==> config.mk <==
export PLATFORM = ihp-sg13g2
export DESIGN_NAME = mux_addsub_sr
export DESIGN_NICKNAME = d
export VERILOG_FILES = /design/src/rtl/mux_addsub_sr.sv
export SDC_FILE = /design/constraint.sdc
export NUM_CORES = 1
export LEC_CHECK = 0
export ABC_AREA = 1
export BUFFER_PORTS_ARGS = -buffer_cell sg13g2_buf_2
export CAP_MARGIN = 10
export CORE_MARGIN = 20
export CORE_UTILIZATION = 30
export CTS_CLUSTER_DIAMETER = 30
export DETAILED_ROUTE_END_ITERATION = 10
export MAX_ROUTING_LAYER = Metal4
export PLACE_DENSITY_LB_ADDON = 0.15
export SYNTH_ARGS = -nofsm -noshare
export SYNTH_HDL_FRONTEND = slang
export SYNTH_SLANG_ARGS = --single-unit
==> constraint.sdc <==
create_clock -name clk -period 6.2 [get_ports clk]
set_input_delay 0.62 -clock clk [delete_from_list [all_inputs] [get_ports clk]]
set_output_delay 0.62 -clock clk [all_outputs]
set_load 0.1 [all_outputs]
==> src/rtl/mux_addsub_sr.sv <==
// -----------------------------------------------------------------------------
// mux_addsub_sr
//
// Serial-operand adder/subtractor with a 74HC595-style shift-register output.
// Operands A and B arrive through LANES external multiplexers per operand that
// share one select bus. For each select value k, lane l carries bit
// l*DEPTH+k. After capture, the WIDTH-bit result is computed in a single cycle.
// It is then shifted MSB-first on SRCLK/SER and latched with one RCLK pulse.
//
// Optional feature macro: MUX_ADDSUB_SUB_EN
//   defined   : 'sub' is sampled at launch and selects A-B.
//   undefined : 'sub' is ignored and the block only computes A+B.
//
// Parameters:
//   WIDTH  operand/result width; must be a multiple of LANES
//   LANES  external mux lanes per operand
//   SETTLE idle cycles after each select change before sampling (>= 1)
//   SR_DIV clk cycles per SRCLK/RCLK half-period (>= 1)
//
// Ports:
//   clk      in   single clock, rising edge
//   rst_n    in   asynchronous active-low reset
//   start    in   asynchronous request; a rising edge launches one operation
//   sub      in   mode at launch: 0 = A+B, 1 = A-B
//   a_lane   in   [LANES] mux outputs for operand A
//   b_lane   in   [LANES] mux outputs for operand B
//   sel_AnB  out  [SEL_W] shared mux select
//   busy     out  operation in progress
//   finish   out  one-cycle completion pulse
//   Cout     out  carry out (subtract: 1 = no borrow)
//   SRCLK    out  shift clock
//   SER      out  serial data
//   RCLK     out  storage/latch clock
// -----------------------------------------------------------------------------
module mux_addsub_sr #(
   parameter int WIDTH  = 32,
   parameter int LANES  = 4,
   parameter int SETTLE = 2,
   parameter int SR_DIV = 1,
   localparam int DEPTH = WIDTH / LANES,
   localparam int SEL_W = (DEPTH > 1) ? $clog2(DEPTH) : 1
) (
   input  logic             clk,
   input  logic             rst_n,
   input  logic             start,
   input  logic             sub,
   input  logic [LANES-1:0] a_lane,
   input  logic [LANES-1:0] b_lane,
   output logic [SEL_W-1:0] sel_AnB,
   output logic             busy,
   output logic             finish,
   output logic             Cout,
   output logic             SRCLK,
   output logic             SER,
   output logic             RCLK
);

   localparam int BIT_W   = (WIDTH > 1) ? $clog2(WIDTH) : 1;
   localparam int CNT_MAX = (SETTLE > (SR_DIV - 1)) ? SETTLE : (SR_DIV - 1);
   localparam int CNT_W   = (CNT_MAX > 0) ? $clog2(CNT_MAX + 1) : 1;

   localparam logic [SEL_W-1:0] K_LAST     = SEL_W'(DEPTH - 1);
   localparam logic [CNT_W-1:0] CNT_SETTLE = CNT_W'(SETTLE);
   localparam logic [CNT_W-1:0] CNT_DIV    = CNT_W'(SR_DIV - 1);
   localparam logic [BIT_W-1:0] BIT_LAST   = BIT_W'(WIDTH - 1);

   // Elaboration-time parameter sanity checks
   generate
      if ((WIDTH % LANES) != 0) begin : g_err_width
         $error("mux_addsub_sr: WIDTH must be a multiple of LANES");
      end
      if (SETTLE < 1) begin : g_err_settle
         $error("mux_addsub_sr: SETTLE must be at least 1");
      end
      if (SR_DIV < 1) begin : g_err_div
         $error("mux_addsub_sr: SR_DIV must be at least 1");
      end
   endgenerate

   typedef enum logic [2:0] {
      S_IDLE    = 3'd0,
      S_CAPTURE = 3'd1,
      S_ADD     = 3'd2,
      S_SHIFT   = 3'd3,
      S_LATCH   = 3'd4,
      S_DONE    = 3'd5
   } state_e;

   state_e                        state_q, state_d;
   logic                          start_d1_q, start_d2_q;
   logic [SEL_W-1:0]              k_q, k_d;
   logic [CNT_W-1:0]              cnt_q, cnt_d;
   logic [BIT_W-1:0]              bit_q, bit_d;
   logic                          phase_q, phase_d;
   // Operands stored lane-major: bit [l][k] is operand bit l*DEPTH+k.
   logic [LANES-1:0][DEPTH-1:0]   a_q, a_d;
   logic [LANES-1:0][DEPTH-1:0]   b_q, b_d;
   logic [WIDTH-1:0]              sum_q, sum_d;
   logic [SEL_W-1:0]              sel_q, sel_d;
   logic                          busy_q, busy_d;
   logic                          finish_q, finish_d;
   logic                          cout_q, cout_d;
   logic                          srclk_q, srclk_d;
   logic                          ser_q, ser_d;
   logic                          rclk_q, rclk_d;
   logic                          launch_s;
   logic [WIDTH:0]                add_s;

`ifdef MUX_ADDSUB_SUB_EN
   logic                          sub_q, sub_d;

   // Two's-complement add/subtract: invert B and inject the mode as carry-in.
   function automatic logic [WIDTH:0] add_sub(input logic [WIDTH-1:0] a,
                                              input logic [WIDTH-1:0] b,
                                              input logic             s);
      logic [WIDTH-1:0] b_eff;
      b_eff   = b ^ {WIDTH{s}};
      add_sub = {1'b0, a} + {1'b0, b_eff} + {{WIDTH{1'b0}}, s};
   endfunction

   assign add_s = add_sub(a_q, b_q, sub_q);
`else
   logic                          sub_unused_s;

   function automatic logic [WIDTH:0] add_only(input logic [WIDTH-1:0] a,
                                               input logic [WIDTH-1:0] b);
      add_only = {1'b0, a} + {1'b0, b};
   endfunction

   assign sub_unused_s = sub;
   assign add_s        = add_only(a_q, b_q);
`endif

   // Rising edge of the two-flop synchronised start request
   assign launch_s = start_d1_q & ~start_d2_q;

   // Next-state and next-output logic for the operation sequencer
   always_comb begin
      state_d  = state_q;
      k_d      = k_q;
      cnt_d    = cnt_q;
      bit_d    = bit_q;
      phase_d  = phase_q;
      a_d      = a_q;
      b_d      = b_q;
      sum_d    = sum_q;
      sel_d    = sel_q;
      busy_d   = busy_q;
      finish_d = 1'b0;
      cout_d   = cout_q;
      srclk_d  = srclk_q;
      ser_d    = ser_q;
      rclk_d   = rclk_q;
`ifdef MUX_ADDSUB_SUB_EN
      sub_d    = sub_q;
`endif

      case (state_q)
         S_IDLE: begin
            sel_d   = '0;
            srclk_d = 1'b0;
            rclk_d  = 1'b0;
            if (launch_s) begin
`ifdef MUX_ADDSUB_SUB_EN
               sub_d   = sub;
`endif
               k_d     = '0;
               cnt_d   = '0;
               busy_d  = 1'b1;
               state_d = S_CAPTURE;
            end else begin
               busy_d  = 1'b0;
            end
         end

         S_CAPTURE: begin
            // cnt counts the settle cycles; the sample happens when it reaches SETTLE.
            if (cnt_q == CNT_SETTLE) begin
               for (int l = 0; l < LANES; l++) begin
                  a_d[l][k_q] = a_lane[l];
                  b_d[l][k_q] = b_lane[l];
               end
               cnt_d = '0;
               if (k_q == K_LAST) begin
                  sel_d   = '0;
                  state_d = S_ADD;
               end else begin
                  k_d     = k_q + SEL_W'(1);
                  sel_d   = k_q + SEL_W'(1);
               end
            end else begin
               cnt_d = cnt_q + CNT_W'(1);
            end
         end

         S_ADD: begin
            // The MSB is presented on SER on the same edge that stores the sum.
            sum_d   = add_s[WIDTH-1:0];
            cout_d  = add_s[WIDTH];
            ser_d   = add_s[WIDTH-1];
            bit_d   = BIT_LAST;
            cnt_d   = '0;
            phase_d = 1'b0;
            srclk_d = 1'b0;
            state_d = S_SHIFT;
         end

         S_SHIFT: begin
            if (cnt_q == CNT_DIV) begin
               cnt_d = '0;
               if (!phase_q) begin
                  phase_d = 1'b1;
                  srclk_d = 1'b1;
               end else begin
                  phase_d = 1'b0;
                  srclk_d = 1'b0;
                  if (bit_q == '0) begin
                     ser_d   = 1'b0;
                     rclk_d  = 1'b1;
                     state_d = S_LATCH;
                  end else begin
                     bit_d   = bit_q - BIT_W'(1);
                     ser_d   = sum_q[bit_q - BIT_W'(1)];
                  end
               end
            end else begin
               cnt_d = cnt_q + CNT_W'(1);
            end
         end

         S_LATCH: begin
            // phase 0: RCLK high; phase 1: RCLK low; each SR_DIV cycles.
            if (cnt_q == CNT_DIV) begin
               cnt_d = '0;
               if (!phase_q) begin
                  phase_d = 1'b1;
                  rclk_d  = 1'b0;
               end else begin
                  phase_d  = 1'b0;
                  busy_d   = 1'b0;
                  finish_d = 1'b1;
                  state_d  = S_DONE;
               end
            end else begin
               cnt_d = cnt_q + CNT_W'(1);
            end
         end

         S_DONE: begin
            state_d = S_IDLE;
         end

         default: begin
            state_d = S_IDLE;
            sel_d   = '0;
            busy_d  = 1'b0;
            srclk_d = 1'b0;
            ser_d   = 1'b0;
            rclk_d  = 1'b0;
         end
      endcase
   end

   // Sequencer state, operand/result storage and registered outputs
   always_ff @(posedge clk or negedge rst_n) begin
      if (!rst_n) begin
         state_q    <= S_IDLE;
         start_d1_q <= 1'b0;
         start_d2_q <= 1'b0;
         k_q        <= '0;
         cnt_q      <= '0;
         bit_q      <= '0;
         phase_q    <= 1'b0;
         a_q        <= '0;
         b_q        <= '0;
         sum_q      <= '0;
         sel_q      <= '0;
         busy_q     <= 1'b0;
         finish_q   <= 1'b0;
         cout_q     <= 1'b0;
         srclk_q    <= 1'b0;
         ser_q      <= 1'b0;
         rclk_q     <= 1'b0;
`ifdef MUX_ADDSUB_SUB_EN
         sub_q      <= 1'b0;
`endif
      end else begin
         state_q    <= state_d;
         start_d1_q <= start;
         start_d2_q <= start_d1_q;
         k_q        <= k_d;
         cnt_q      <= cnt_d;
         bit_q      <= bit_d;
         phase_q    <= phase_d;
         a_q        <= a_d;
         b_q        <= b_d;
         sum_q      <= sum_d;
         sel_q      <= sel_d;
         busy_q     <= busy_d;
         finish_q   <= finish_d;
         cout_q     <= cout_d;
         srclk_q    <= srclk_d;
         ser_q      <= ser_d;
         rclk_q     <= rclk_d;
`ifdef MUX_ADDSUB_SUB_EN
         sub_q      <= sub_d;
`endif
      end
   end

   assign sel_AnB = sel_q;
   assign busy    = busy_q;
   assign finish  = finish_q;
   assign Cout    = cout_q;
   assign SRCLK   = srclk_q;
   assign SER     = ser_q;
   assign RCLK    = rclk_q;

endmodule

==> ihp-sg13g2_excerpts/config.mk <==
# Excerpt of ihp-sg13g2/config.mk
# A value set with ?= is a default, which the design's own settings replace.
export DONT_USE_CELLS += \
sg13g2_lgcp_1 \
sg13g2_sighold \
sg13g2_slgcp_1 \
sg13g2_dfrbp_2
export IO_PLACER_V ?= Metal2
export IO_PLACER_H ?= Metal3
export MIN_ROUTING_LAYER    ?= Metal2
export MAX_ROUTING_LAYER    ?= Metal5
==> ihp-sg13g2_excerpts/tech.lef <==
# Excerpt of ihp-sg13g2/lef/sg13g2_tech.lef
LAYER Metal2
  TYPE ROUTING ;
  DIRECTION VERTICAL ;
  PITCH 0.48 ;
  WIDTH 0.20 ;
END Metal2
LAYER Metal3
  TYPE ROUTING ;
  DIRECTION HORIZONTAL ;
  PITCH 0.42 ;
  WIDTH 0.20 ;
END Metal3
LAYER Metal4
  TYPE ROUTING ;
  DIRECTION VERTICAL ;
  PITCH 0.48 ;
  WIDTH 0.20 ;
END Metal4
LAYER Metal5
  TYPE ROUTING ;
  DIRECTION HORIZONTAL ;
  PITCH 0.42 ;
  WIDTH 0.20 ;
END Metal5
# Excerpt of ihp-sg13g2/lef/sg13g2_stdcell.lef
SITE CoreSite
  CLASS CORE ;
  SIZE 0.48 BY 3.78 ;
END CoreSite
==> ihp-sg13g2_excerpts/setRC.tcl <==
# Excerpt of ihp-sg13g2/setRC.tcl
# Resistance in kohm and capacitance in pF, per um of wire. Final timing uses extracted values instead.
set_layer_rc -layer Metal2 -resistance 2.53519E-03 -capacitance 1.69121E-04
set_layer_rc -layer Metal3 -resistance 1.54329E-03 -capacitance 1.82832E-04
set_layer_rc -layer Metal4 -resistance 6.31424E-04 -capacitance 1.66454E-04
set_layer_rc -layer Metal5 -resistance 6.84051E-04 -capacitance 8.57431E-05
set_wire_rc -signal -resistance 2.07259E-03 -capacitance 1.73072E-04
set_wire_rc -clock -resistance 2.48603E-03 -capacitance 1.44812E-04
==> ihp-sg13g2_excerpts/cells.lib <==
/* Excerpt of the cell library that the flow read, with its values unchanged. Cells: for some kinds
   of gate, the type with the most total area after synthesis of the first run. It also covers part
   of the worst setup path after layout of the first run. Delay tables are given for some arcs of
   that path. Everything else is left out. */
/* ihp-sg13g2/lib/sg13g2_stdcell_typ_1p20V_25C.lib */
library (sg13g2_stdcell_typ_1p20V_25C) {
  delay_model : table_lookup;
  capacitive_load_unit (1,pf);
  leakage_power_unit : "1pW";
  time_unit : "1ns";
  voltage_unit : "1V";
  nom_temperature : 25;
  nom_voltage : 1.2;
  operating_conditions (sg13g2_stdcell_typ_1p20V_25C) {
    process : 1;
    temperature : 25;
    voltage : 1.2;
  }
  lu_table_template (TIMING_DELAY_7x7ds1) {
    variable_1 : input_net_transition;
    variable_2 : total_output_net_capacitance;
  }
  cell (sg13g2_dfrbpq_1) {
    area : 48.9888;
    cell_leakage_power : 510.516;
    pin (Q) {
      direction : "output";
      function : "IQ";
      timing () {
        related_pin : "CLK";
        timing_sense : non_unate;
        timing_type : rising_edge;
        cell_rise (TIMING_DELAY_7x7ds1) {
          index_1 ("0.0186, 0.0966, 0.174, 0.3294, 0.6408, 1.263, 2.5074");
          index_2 ("0.001, 0.0234, 0.039, 0.0648, 0.108, 0.18, 0.3");
          values ( \
            "0.156312, 0.221556, 0.264872, 0.336742, 0.456284, 0.655461, 0.98727", \
            "0.193883, 0.259702, 0.303134, 0.374646, 0.494267, 0.693571, 1.02603", \
            "0.219552, 0.28525, 0.328671, 0.400172, 0.519756, 0.718981, 1.05283", \
            "0.258003, 0.323679, 0.367198, 0.438686, 0.558207, 0.75734, 1.0894", \
            "0.313349, 0.378983, 0.422406, 0.494019, 0.613563, 0.812697, 1.14462", \
            "0.389671, 0.455303, 0.498808, 0.570266, 0.689911, 0.889149, 1.22102", \
            "0.492522, 0.55849, 0.601935, 0.673454, 0.793027, 0.992345, 1.32417" \
          );
        }
      }
    }
    pin (CLK) {
      direction : "input";
      capacitance : 0.00276968;
      rise_capacitance : 0.00296935;
      fall_capacitance : 0.00253673;
    }
    pin (D) {
      direction : "input";
      capacitance : 0.00141962;
      rise_capacitance : 0.00140953;
      fall_capacitance : 0.00142972;
    }
    pin (RESET_B) {
      direction : "input";
      capacitance : 0.00508666;
      rise_capacitance : 0.00509659;
      fall_capacitance : 0.00507838;
    }
    ff (IQ,IQN) {
      clear : "RESET_B'";
      clocked_on : "CLK";
      next_state : "D";
    }
  }
  cell (sg13g2_nand2_1) {
    area : 7.2576;
    cell_leakage_power : 81.2456;
    pin (Y) {
      direction : "output";
      function : "!(A*B)";
    }
    pin (A) {
      direction : "input";
      capacitance : 0.00288593;
      rise_capacitance : 0.00292764;
      fall_capacitance : 0.00284422;
    }
    pin (B) {
      direction : "input";
      capacitance : 0.00297812;
      rise_capacitance : 0.00309603;
      fall_capacitance : 0.0028602;
    }
  }
  cell (sg13g2_nand3_1) {
    area : 9.072;
    pin (Y) {
      direction : "output";
      function : "!(A*B*C)";
      timing () {
        related_pin : "A";
        timing_sense : negative_unate;
        timing_type : combinational;
        cell_fall (TIMING_DELAY_7x7ds1) {
          index_1 ("0.0186, 0.0966, 0.174, 0.3294, 0.6408, 1.263, 2.5074");
          index_2 ("0.001, 0.0234, 0.039, 0.0648, 0.108, 0.18, 0.3");
          values ( \
            "0.0439296, 0.180243, 0.273306, 0.426913, 0.684112, 1.11264, 1.82685", \
            "0.0694206, 0.217081, 0.310674, 0.464647, 0.722055, 1.15111, 1.86538", \
            "0.0856332, 0.252329, 0.347774, 0.502035, 0.759518, 1.18809, 1.90242", \
            "0.108146, 0.311207, 0.416124, 0.575859, 0.834069, 1.2623, 1.97746", \
            "0.140848, 0.401689, 0.527262, 0.708536, 0.98259, 1.41476, 2.12781", \
            "0.187646, 0.531913, 0.692326, 0.915855, 1.23504, 1.70455, 2.43509", \
            "0.254861, 0.712685, 0.926169, 1.21319, 1.61689, 2.17871, 2.99382" \
          );
        }
      }
    }
    pin (A) {
      direction : "input";
      capacitance : 0.00287977;
      rise_capacitance : 0.00291574;
      fall_capacitance : 0.0028438;
    }
    pin (B) {
      direction : "input";
      capacitance : 0.00300949;
      rise_capacitance : 0.00311491;
      fall_capacitance : 0.00290407;
    }
    pin (C) {
      direction : "input";
      capacitance : 0.00297917;
      rise_capacitance : 0.00310025;
      fall_capacitance : 0.00285809;
    }
  }
  cell (sg13g2_o21ai_1) {
    area : 9.072;
    cell_leakage_power : 126.64;
    pin (Y) {
      direction : "output";
      function : "!((A1+A2)*B1)";
    }
    pin (A1) {
      direction : "input";
      capacitance : 0.00337155;
      rise_capacitance : 0.00346418;
      fall_capacitance : 0.00327892;
    }
    pin (A2) {
      direction : "input";
      capacitance : 0.0033406;
      rise_capacitance : 0.00352754;
      fall_capacitance : 0.00315366;
    }
    pin (B1) {
      direction : "input";
      capacitance : 0.00320963;
      rise_capacitance : 0.00329962;
      fall_capacitance : 0.00311964;
    }
  }
}
# Use of the excerpt's cells after synthesis of the first run
# synth_cell_usage
cell	count	area_um2
dfrbpq_1	121	5927.6
nand2_1	160	1161.2
o21ai_1	97	880.0
nand3_1	33	299.4
other types (22)	398	3437.7
all cells	809	11705.9

# Cell delays on the worst setup path of the routed design of the first run
# Loads are pin plus wire capacitance. Wire resistance can move a delay away from a plain table lookup.
# layout_launch
path_type	flip-flop to flip-flop
launch_clk_at_ns	0.3636
# layout_path_arcs
cell	arc	edges	input_wire_delay_ns	input_transition_ns	fanout	output_load_pF	arc_delay_ns
dfrbpq_1	CLK -> Q	rise -> rise	0.0000	0.0234	3	0.0169	0.2050
nand2_2	B -> Y	rise -> fall	0.0002	0.0766	2	0.0127	0.0791
o21ai_1	A1 -> Y	fall -> rise	0.0002	0.0571	2	0.0133	0.1678
nand2_2	A -> Y	rise -> fall	0.0002	0.1612	1	0.0066	0.0757
nand2_2	A -> Y	fall -> rise	0.0000	0.0546	2	0.0136	0.0501
nand2_2	A -> Y	rise -> fall	0.0002	0.0452	2	0.0085	0.0525
nand3_1	A -> Y	fall -> rise	0.0001	0.0488	2	0.0076	0.0559
nand3_1	A -> Y	rise -> fall	0.0000	0.0576	2	0.0102	0.1152
nand2_2	A -> Y	fall -> rise	0.0001	0.1084	3	0.0145	0.0680
nand3_1	A -> Y	rise -> fall	0.0002	0.0535	1	0.0080	0.0993
nand2_2	A -> Y	fall -> rise	0.0001	0.0906	2	0.0158	0.0660
nand2_2	A -> Y	rise -> fall	0.0002	0.0528	1	0.0061	0.0491
[... 7 more ...]	-	-	-	-	-	-	-
nand2_2	A -> Y	rise -> fall	0.0001	0.0458	1	0.0064	0.0476
nand2_2	A -> Y	fall -> rise	0.0000	0.0370	2	0.0141	0.0453
nand2_2	A -> Y	rise -> fall	0.0002	0.0480	1	0.0066	0.0488
nand2_2	A -> Y	fall -> rise	0.0000	0.0372	3	0.0164	0.0490
nand2_2	A -> Y	rise -> fall	0.0001	0.0518	1	0.0064	0.0496
nand2_2	A -> Y	fall -> rise	0.0000	0.0366	2	0.0127	0.0430
nand2_2	A -> Y	rise -> fall	0.0001	0.0464	1	0.0062	0.0474
nand2_2	A -> Y	fall -> rise	0.0000	0.0362	3	0.0174	0.0502
nand2_2	A -> Y	rise -> fall	0.0002	0.0508	2	0.0074	0.0517
nand3_1	A -> Y	fall -> rise	0.0000	0.0389	1	0.0043	0.0418
nand3_1	B -> Y	rise -> fall	0.0000	0.0470	2	0.0199	0.1794
a21oi_1	A1 -> Y	fall -> rise	0.0007	0.1898	1	0.0024	0.0983
# layout_capture
arrival_ns	2.5835
required_time_ns	6.4381
path_slack_ns	3.8546

==> impl_metrics.json, run 1 <==
{
  "status": "finished with violations",
  "violations": "max-fanout violations",
  "postSynthAreaPerCell_um2": 14.47,
  "portBuffers": 19,
  "drv_fanout": 1,
  "place_area_um2": 12040,
  "hpwl_mm": 16.39,
  "routedWlPerCell_um": 23.82,
  "cp-end-kind": "flop",
  "synth_cell_types": 26,
  "max_freq_ghz": 0.4264,
  "first_global_vias": 5717,
  "ant_nets": 0,
  "criticalPathCategory": "reg -> reg",
  "relSlewSlack_pct": 86.42,
  "vias_per_cell": 5.884,
  "instances_no_fill": 909,
  "worstPathRequired_ns": 6.44,
  "groute.layer.metal4.usage_pct": 0,
  "slowest_stage": "dfrbpq_1",
  "hp-class": "reg -> reg",
  "slew_viol_final": 0,
  "vdd_drop_max_uv": 7057,
  "dp.cells": 853,
  "synth_warnings": 1,
  "cts_htree_levels": 5,
  "fp.dieH_um": 237.5,
  "cts_tree": "built",
  "hold_buffers": 0,
  "path_max_fanout": 3,
  "finalWirelength_mm": 21.65,
  "vias": 5349,
  "synth_xor_area_share_pct": 3.968,
  "netlist_instances": 809,
  "finish.utilization_pct": 35.72,
  "clkTransAtPathRegs_ns": 0.02,
  "synth_comb_area_leader": "simple AND/OR/NAND/NOR gates",
  "cts_setup_buffers": 0,
  "design.core.area_um2": 38030,
  "fin_area_um2": 13590,
  "clock-sinks": 121,
  "antenna_found_initial": 0,
  "rows": 51,
  "die-area_um2": 56430,
  "yosys.area_share.simple_pct": 26.41,
  "clkLatencyLatePin_ns": 0.37,
  "crit_family": "simple AND/OR/NAND/NOR gates",
  "grt.busiest_layer": "Metal2",
  "cts_buffers": 49,
  "synth-compound-area-share_pct": 13.84,
  "max_stage_delay_ns": 0.20,
  "grt_overflow_total": 0,
  "clock_tree.buffer_depth": 3,
  "ys_seq_area_share_pct": 50.64,
  "hold_viol_final": 0,
  "area_growth_pct": 16.06,
  "ys_ff_latch": 121,
  "nets": 916,
  "drive_gt1_share_pct": 13.31,
  "synth-main-ff-cell": "dfrbpq_1",
  "start_util_pct": 30.78,
  "worst_slew_pin_slew_ns": 0.3404,
  "synth_mux_area_share_pct": 0,
  "num_antenna_cells": 0,
  "use_metal3_pct": 9.552,
  "drtIter0Drc": 172,
  "grt_pass1_wl_mm": 34.47,
  "holdWs_ns": 0.2107,
  "num_tap_cells": 0,
  "grt_max_degree": 17,
  "gr-usage-metal2_pct": 11.91,
  "synth.cell_area_um2": 11710,
  "worst_clock_skew_ns": 0.003059,
  "cpMostUsedCell": "nand2_2",
  "start_kind": "flop",
  "powerDensity_nw_per_um2": 232.4,
  "ios": 21,
  "drc_errors": 0,
  "gp_congestion": 0.5720,
  "maxCapViolCount": 0,
  "drtPass1Iterations": 4,
  "final-setup-viol-count": 0,
  "rsz0062_at_grt": "false",
  "fin_setup_tns_ns": 0,
  "critPathBufInv": 0,
  "worstPathArrival_ns": 2.58,
  "timing.final.crit_share_pct": 37.83,
  "die_x_um": 237.5,
  "finalCriticalPeriod_ns": 2.345,
  "root_buffer": "buf_8",
  "ctsResizeCount": 0,
  "power_leakage_nw": 1604,
  "grt_usage_pct": 7.348,
  "syn_nets": 821
}
## sequential cells by signal, summed over array words and instances, names as in the netlist, 2 cells and up
register  count
bit_q         5
cnt_q         2
k_q           3
sum_q        32
sel_AnB       3
state_q       3
a_q          32
b_q          32
## logic make-up (layout without fill, tap and decap cells)
kind of cell / Yosys count / after routing
xor gates and xnor gates: 32 / 32
buffers and inverters: 101 / 201
DFF: 121 / 121
AOI/OAI and AO/OA: 175 / 175
and+or+nand+nor: 380 / 380
## Yosys cell counts (2+ instances only)
cell type	number	area (µm²)
or2_2	4	43.55
nand2_2	40	435.5
or2_1	11	99.79
and2_1	5	45.36
nor2_2	5	54.43
xor2_1	17	246.8
inv_1	81	440.9
nand4_1	3	32.66
a21oi_1	62	562.5
nand3_1	33	299.4
o21ai_1	97	880.0
buf_1	18	130.6
xnor2_1	15	217.7
nand2_1	160	1161
nand2b_1	9	81.65
a22oi_1	15	162.7
nor3_1	3	27.22
dfrbpq_1	121	5928
nor2b_1	5	45.36
nor2_1	98	711.2
nand2b_2	2	29.03
## placed cells by master (no fill, tap or decap), types with 3 or more instances in the layout
cell type	synthesis	routed
nand2_1	160	160
dfrbpq_1	121	121
nor2_1	98	98
o21ai_1	97	97
inv_1	81	88
a21oi_1	62	62
buf_1	18	44
nand2_2	40	40
nand3_1	33	33
buf_8	1	33
buf_2	0	19
xor2_1	17	17
buf_16	0	16
a22oi_1	15	15
xnor2_1	15	15
or2_1	11	11
nand2b_1	9	9
nor2b_1	5	5
nor2_2	5	5
and2_1	5	5
or2_2	4	4
nor3_1	3	3
nand4_1	3	3
## cell type report
| cell class | count | area, µm² |
|---|---|---|
| fill | 2479 | 24450 |
| clock buffer | 49 | 1504 |
| sequential | 121 | 5928 |
| inverter | 82 | 448.2 |
| multi-input combinational | 587 | 5176 |
| clock inverter | 7 | 38.10 |
| timing repair buffer | 63 | 491.7 |
## layer usage
metal | up-vias | routed length [µm]
Metal5 | - | 0
Metal4 | 0 | 216
Metal3 | 30 | 10700
Metal2 | 2402 | 10740
Metal1 | 2917 | -
## worst register-to-register path: cells and delay by family (launching register included)
kind,cells,stage delay (ns)
AOI/OAI and AO/OA,2,0.27
and+or+nand+nor,28,1.77
DFF,1,0.20
## where the power goes
group          switching (mW)  internal, mW
Sequential             0.0892          1.27
Combinational           0.485         0.242
Clock                   0.302         0.766
## final timing paths
path                            start         end  slack [ns]  cells after the start
min in group asynchronous       rst_n   sum_q[23]        0.52                      1
hold reg to reg            start_d1_q  start_d2_q        0.21                      0
hold / removal             start_d1_q  start_d2_q        0.21                      0
max in group asynchronous       rst_n     a_q[14]        4.47                      6
setup reg to reg               b_q[0]         SER        3.85                     30
setup / recovery               b_q[0]         SER        3.85                     30
## metrics by stage
step | power, mW | setup slack, ns
6_report | 3.157 | 3.855
4_1_cts | 3.184 | 3.792
2_1_floorplan | 1.907 | 4.181
5_1_grt | 3.335 | 3.581
3_5_place_dp | 2.099 | 3.813
3_3_place_gp | 2.099 | 3.841
(Power assumes the default switching activity.)
==> run 2, diff against run 1 <==
Settings changed: ABC_AREA 1 to 0.
Clock period 6.2 ns to 2.34 ns, I/O delays scaled along.
==> run 2 against run 1 <==
Compared with the run above:
- the run still ends with max-fanout violations unresolved
- non-clock buffer count rose by 21
- hold slack lost 0.11 ns
- sequential share of layout area fell by 2.8 points
- routed wire length increased by 14%
- critical path type unchanged
- critical endpoint unchanged
- highest routed layer unchanged
==> impl_metrics.json, run 2 <==
{
  "crit_start": "b_q[0]",
  "num_antenna_cells": 0,
  "switching_share_pct": 28.91,
  "synth_cell_types": 34,
  "final-setup-viol-count": 0,
  "reg2reg_from": "b_q[0]",
  "critPathBufInv": 0,
  "power_frac_comb_pct": 28.5,
  "p_total_mw": 9.847,
  "die_x_um": 247.6,
  "p_seq_share_pct": 42.6,
  "start_kind": "flop",
  "grt_pass1_wl_mm": 38.80,
  "cts_setup_buffers": 0,
  "drtIter0Drc": 199,
  "synth.area.top_cells": "dfrbpq_1 46%, mux2_1 9.4%, o21ai_1 6.8%",
  "drc_errors": 0,
  "max_stage_delay_ns": 0.29,
  "postSynthAreaPerCell_um2": 16.40,
  "rrSetupSlack_ns": 0.27,
  "grt_usage_pct": 7.578,
  "synth_common_cells": "121 x dfrbpq_1, 97 x o21ai_1, 78 x nand2_1",
  "drive_gt1_share_pct": 9.133,
  "ant_nets": 0,
  "nets": 861,
  "rows": 54,
  "finalWirelength_mm": 24.62,
  "synth_top_area_share_pct": 45.87,
  "clock-sinks": 121,
  "area_growth_pct": 12.45,
  "finalCriticalPeriod_ns": 2.069,
  "final_cell_mix": "121 x dfrbpq_1, 97 x o21ai_1, 78 x nand2_1",
  "antenna_found_initial": 0,
  "maxCapViolCount": 0,
  "drv_fanout": 1,
  "fp.dieH_um": 247.6,
  "clkLatencyLatePin_ns": 0.37,
  "first_global_vias": 5829,
  "worst_clock_skew_ns": 0.004357,
  "criticalPathCategory": "reg -> reg",
  "hpwl_mm": 18.47,
  "start_util_pct": 30.53,
  "path_max_fanout": 5,
  "vias": 5620,
  "powerDensity_nw_per_um2": 677.5,
  "synth-main-ff-cell": "dfrbpq_1",
  "num_tap_cells": 0,
  "wl_metal2_mm": 13.05,
  "status": "finished with violations",
  "cts_tree": "built",
  "ios": 21,
  "hold_viol_final": 0,
  "hp-class": "in -> async",
  "synth_warnings": 1,
  "routedWlPerCell_um": 28.83,
  "slowest_stage": "a221oi_1",
  "cpMostUsedCell": "a221oi_1",
  "syn_nets": 800,
  "netlist_instances": 788,
  "internal_power_mw": 6.998,
  "power_leakage_nw": 1826,
  "synth_area_leader_cell": "dfrbpq_1",
  "wl_metal3_mm": 11.09,
  "violations": "max-fanout violations",
  "fillers": 2697,
  "max_freq_ghz": 0.4833,
  "grt_overflow_total": 0,
  "cts_htree_levels": 5,
  "worst_slew_pin_slew_ns": 0.4500,
  "design.core.area_um2": 42330,
  "grt_max_degree": 17,
  "drtPass1Iterations": 4,
  "rsz0062_at_grt": "false",
  "ctsResizeCount": 0,
  "crit_family": "compound AO/OA/AOI/OAI gates",
  "top_regs": "a_q: 32 flops, b_q: 32 flops, sum_q: 32 flops",
  "power.switching_mw": 2.847,
  "clkTransAtPathRegs_ns": 0.02,
  "fin_setup_tns_ns": 0,
  "yosysMostFrequentCell": "dfrbpq_1",
  "hold_buffers": 1,
  "worstPathCellList": "a21o_1 > a221oi_1 > o21ai_1 > and2_1 > a221oi_1 > o21ai_1 > a221oi_1 > nor3_1 > nand3b_1 > a22oi_1",
  "worstPathArrival_ns": 2.31,
  "cts_buffers": 49,
  "relSlewSlack_pct": 82.05,
  "ys_ff_latch": 121,
  "root_buffer": "buf_8",
  "clock_tree.buffer_depth": 3,
  "cp-end-kind": "flop",
  "worstPathRequired_ns": 2.58,
  "slew_viol_final": 0,
  "layout_commonest_cell": "dfrbpq_1",
  "ys_seq_area_share_pct": 45.87,
  "metal4WireLength_um": 480,
  "portBuffers": 19,
  "vias_per_cell": 6.581,
  "vdd_drop_max_uv": 9077,
  "timing.final.crit_share_pct": 88.43,
  "clkPwrFrac_pct": 28.9,
  "gp_congestion": 0.5720,
  "synth.cell_area_um2": 12920,
  "die-area_um2": 61280
}
[run 2: layout make-up]
cell class	instances	area [µm²]	share of cell area, %
timing repair buffer	84	675.0	4.644
inverter	26	141.5	0.9738
sequential	121	5928	40.79
multi-input combinational	567	6247	42.98
clock buffer	49	1504	10.35
clock inverter	7	38.10	0.2622
[run 2: cells by family after synthesis]
family	count (synthesis)	share of synthesized area, %
mux	70	10.15
compound gates	192	15.10
xor+xnor	64	7.188
simple gates	241	15.89
flops	121	45.87
buf+inv	100	5.798
[run 2: routing by layer]
layer | GRT usage [%] | vias up | part of all wire, %
Metal1 | - | 2942 | -
Metal2 | 13.34 | 2591 | 53
Metal3 | 8.858 | 87 | 45
Metal4 | 0.1779 | 0 | 1.9
Metal5 | - | - | 0
[run 2: path summary, 6_finish.rpt]
| check | end | depth (start not counted) |
|---|---|---|
| worst max-delay path | SER | 10 |
| worst min-delay path | sel_AnB[0] | 1 |
| worst max register to register | SER | 10 |
| worst min register to register | start_d2_q | 0 |
| max in group asynchronous | a_q[22] | 4 |
| min in group clk | b_q[11] | 3 |
[run 2: power groups by stage]
| stage | clock network, mW | registers, mW | logic [mW] |
|---|---|---|---|
| 6_report | 2.85 | 4.19 | 2.81 |
| 5_1_grt | 3.00 | 4.28 | 3.12 |
| 4_1_cts | 2.87 | 4.20 | 2.82 |
| 3_5_place_dp | 0 | 4.22 | 2.81 |
| 3_3_place_gp | 0 | 4.21 | 2.79 |
| 2_1_floorplan | 0 | 4.02 | 2.40 |
[run 2: metrics by stage]
step                utilization (%)  std cells  setup slack [ns]  instance area [µm²]  hold slack [ns]
CTS                           34.34        854            0.2361                14530          0.07162
detailed placement            30.65        797            0.2534                12970           0.2036
global placement              30.65        797            0.2667                12970           0.2020
floorplan                         -        788            0.6559                12920           0.1933
finish                        34.34        854            0.2709                14530          0.09687
global route                  34.34        854           0.05987                14530          0.06815
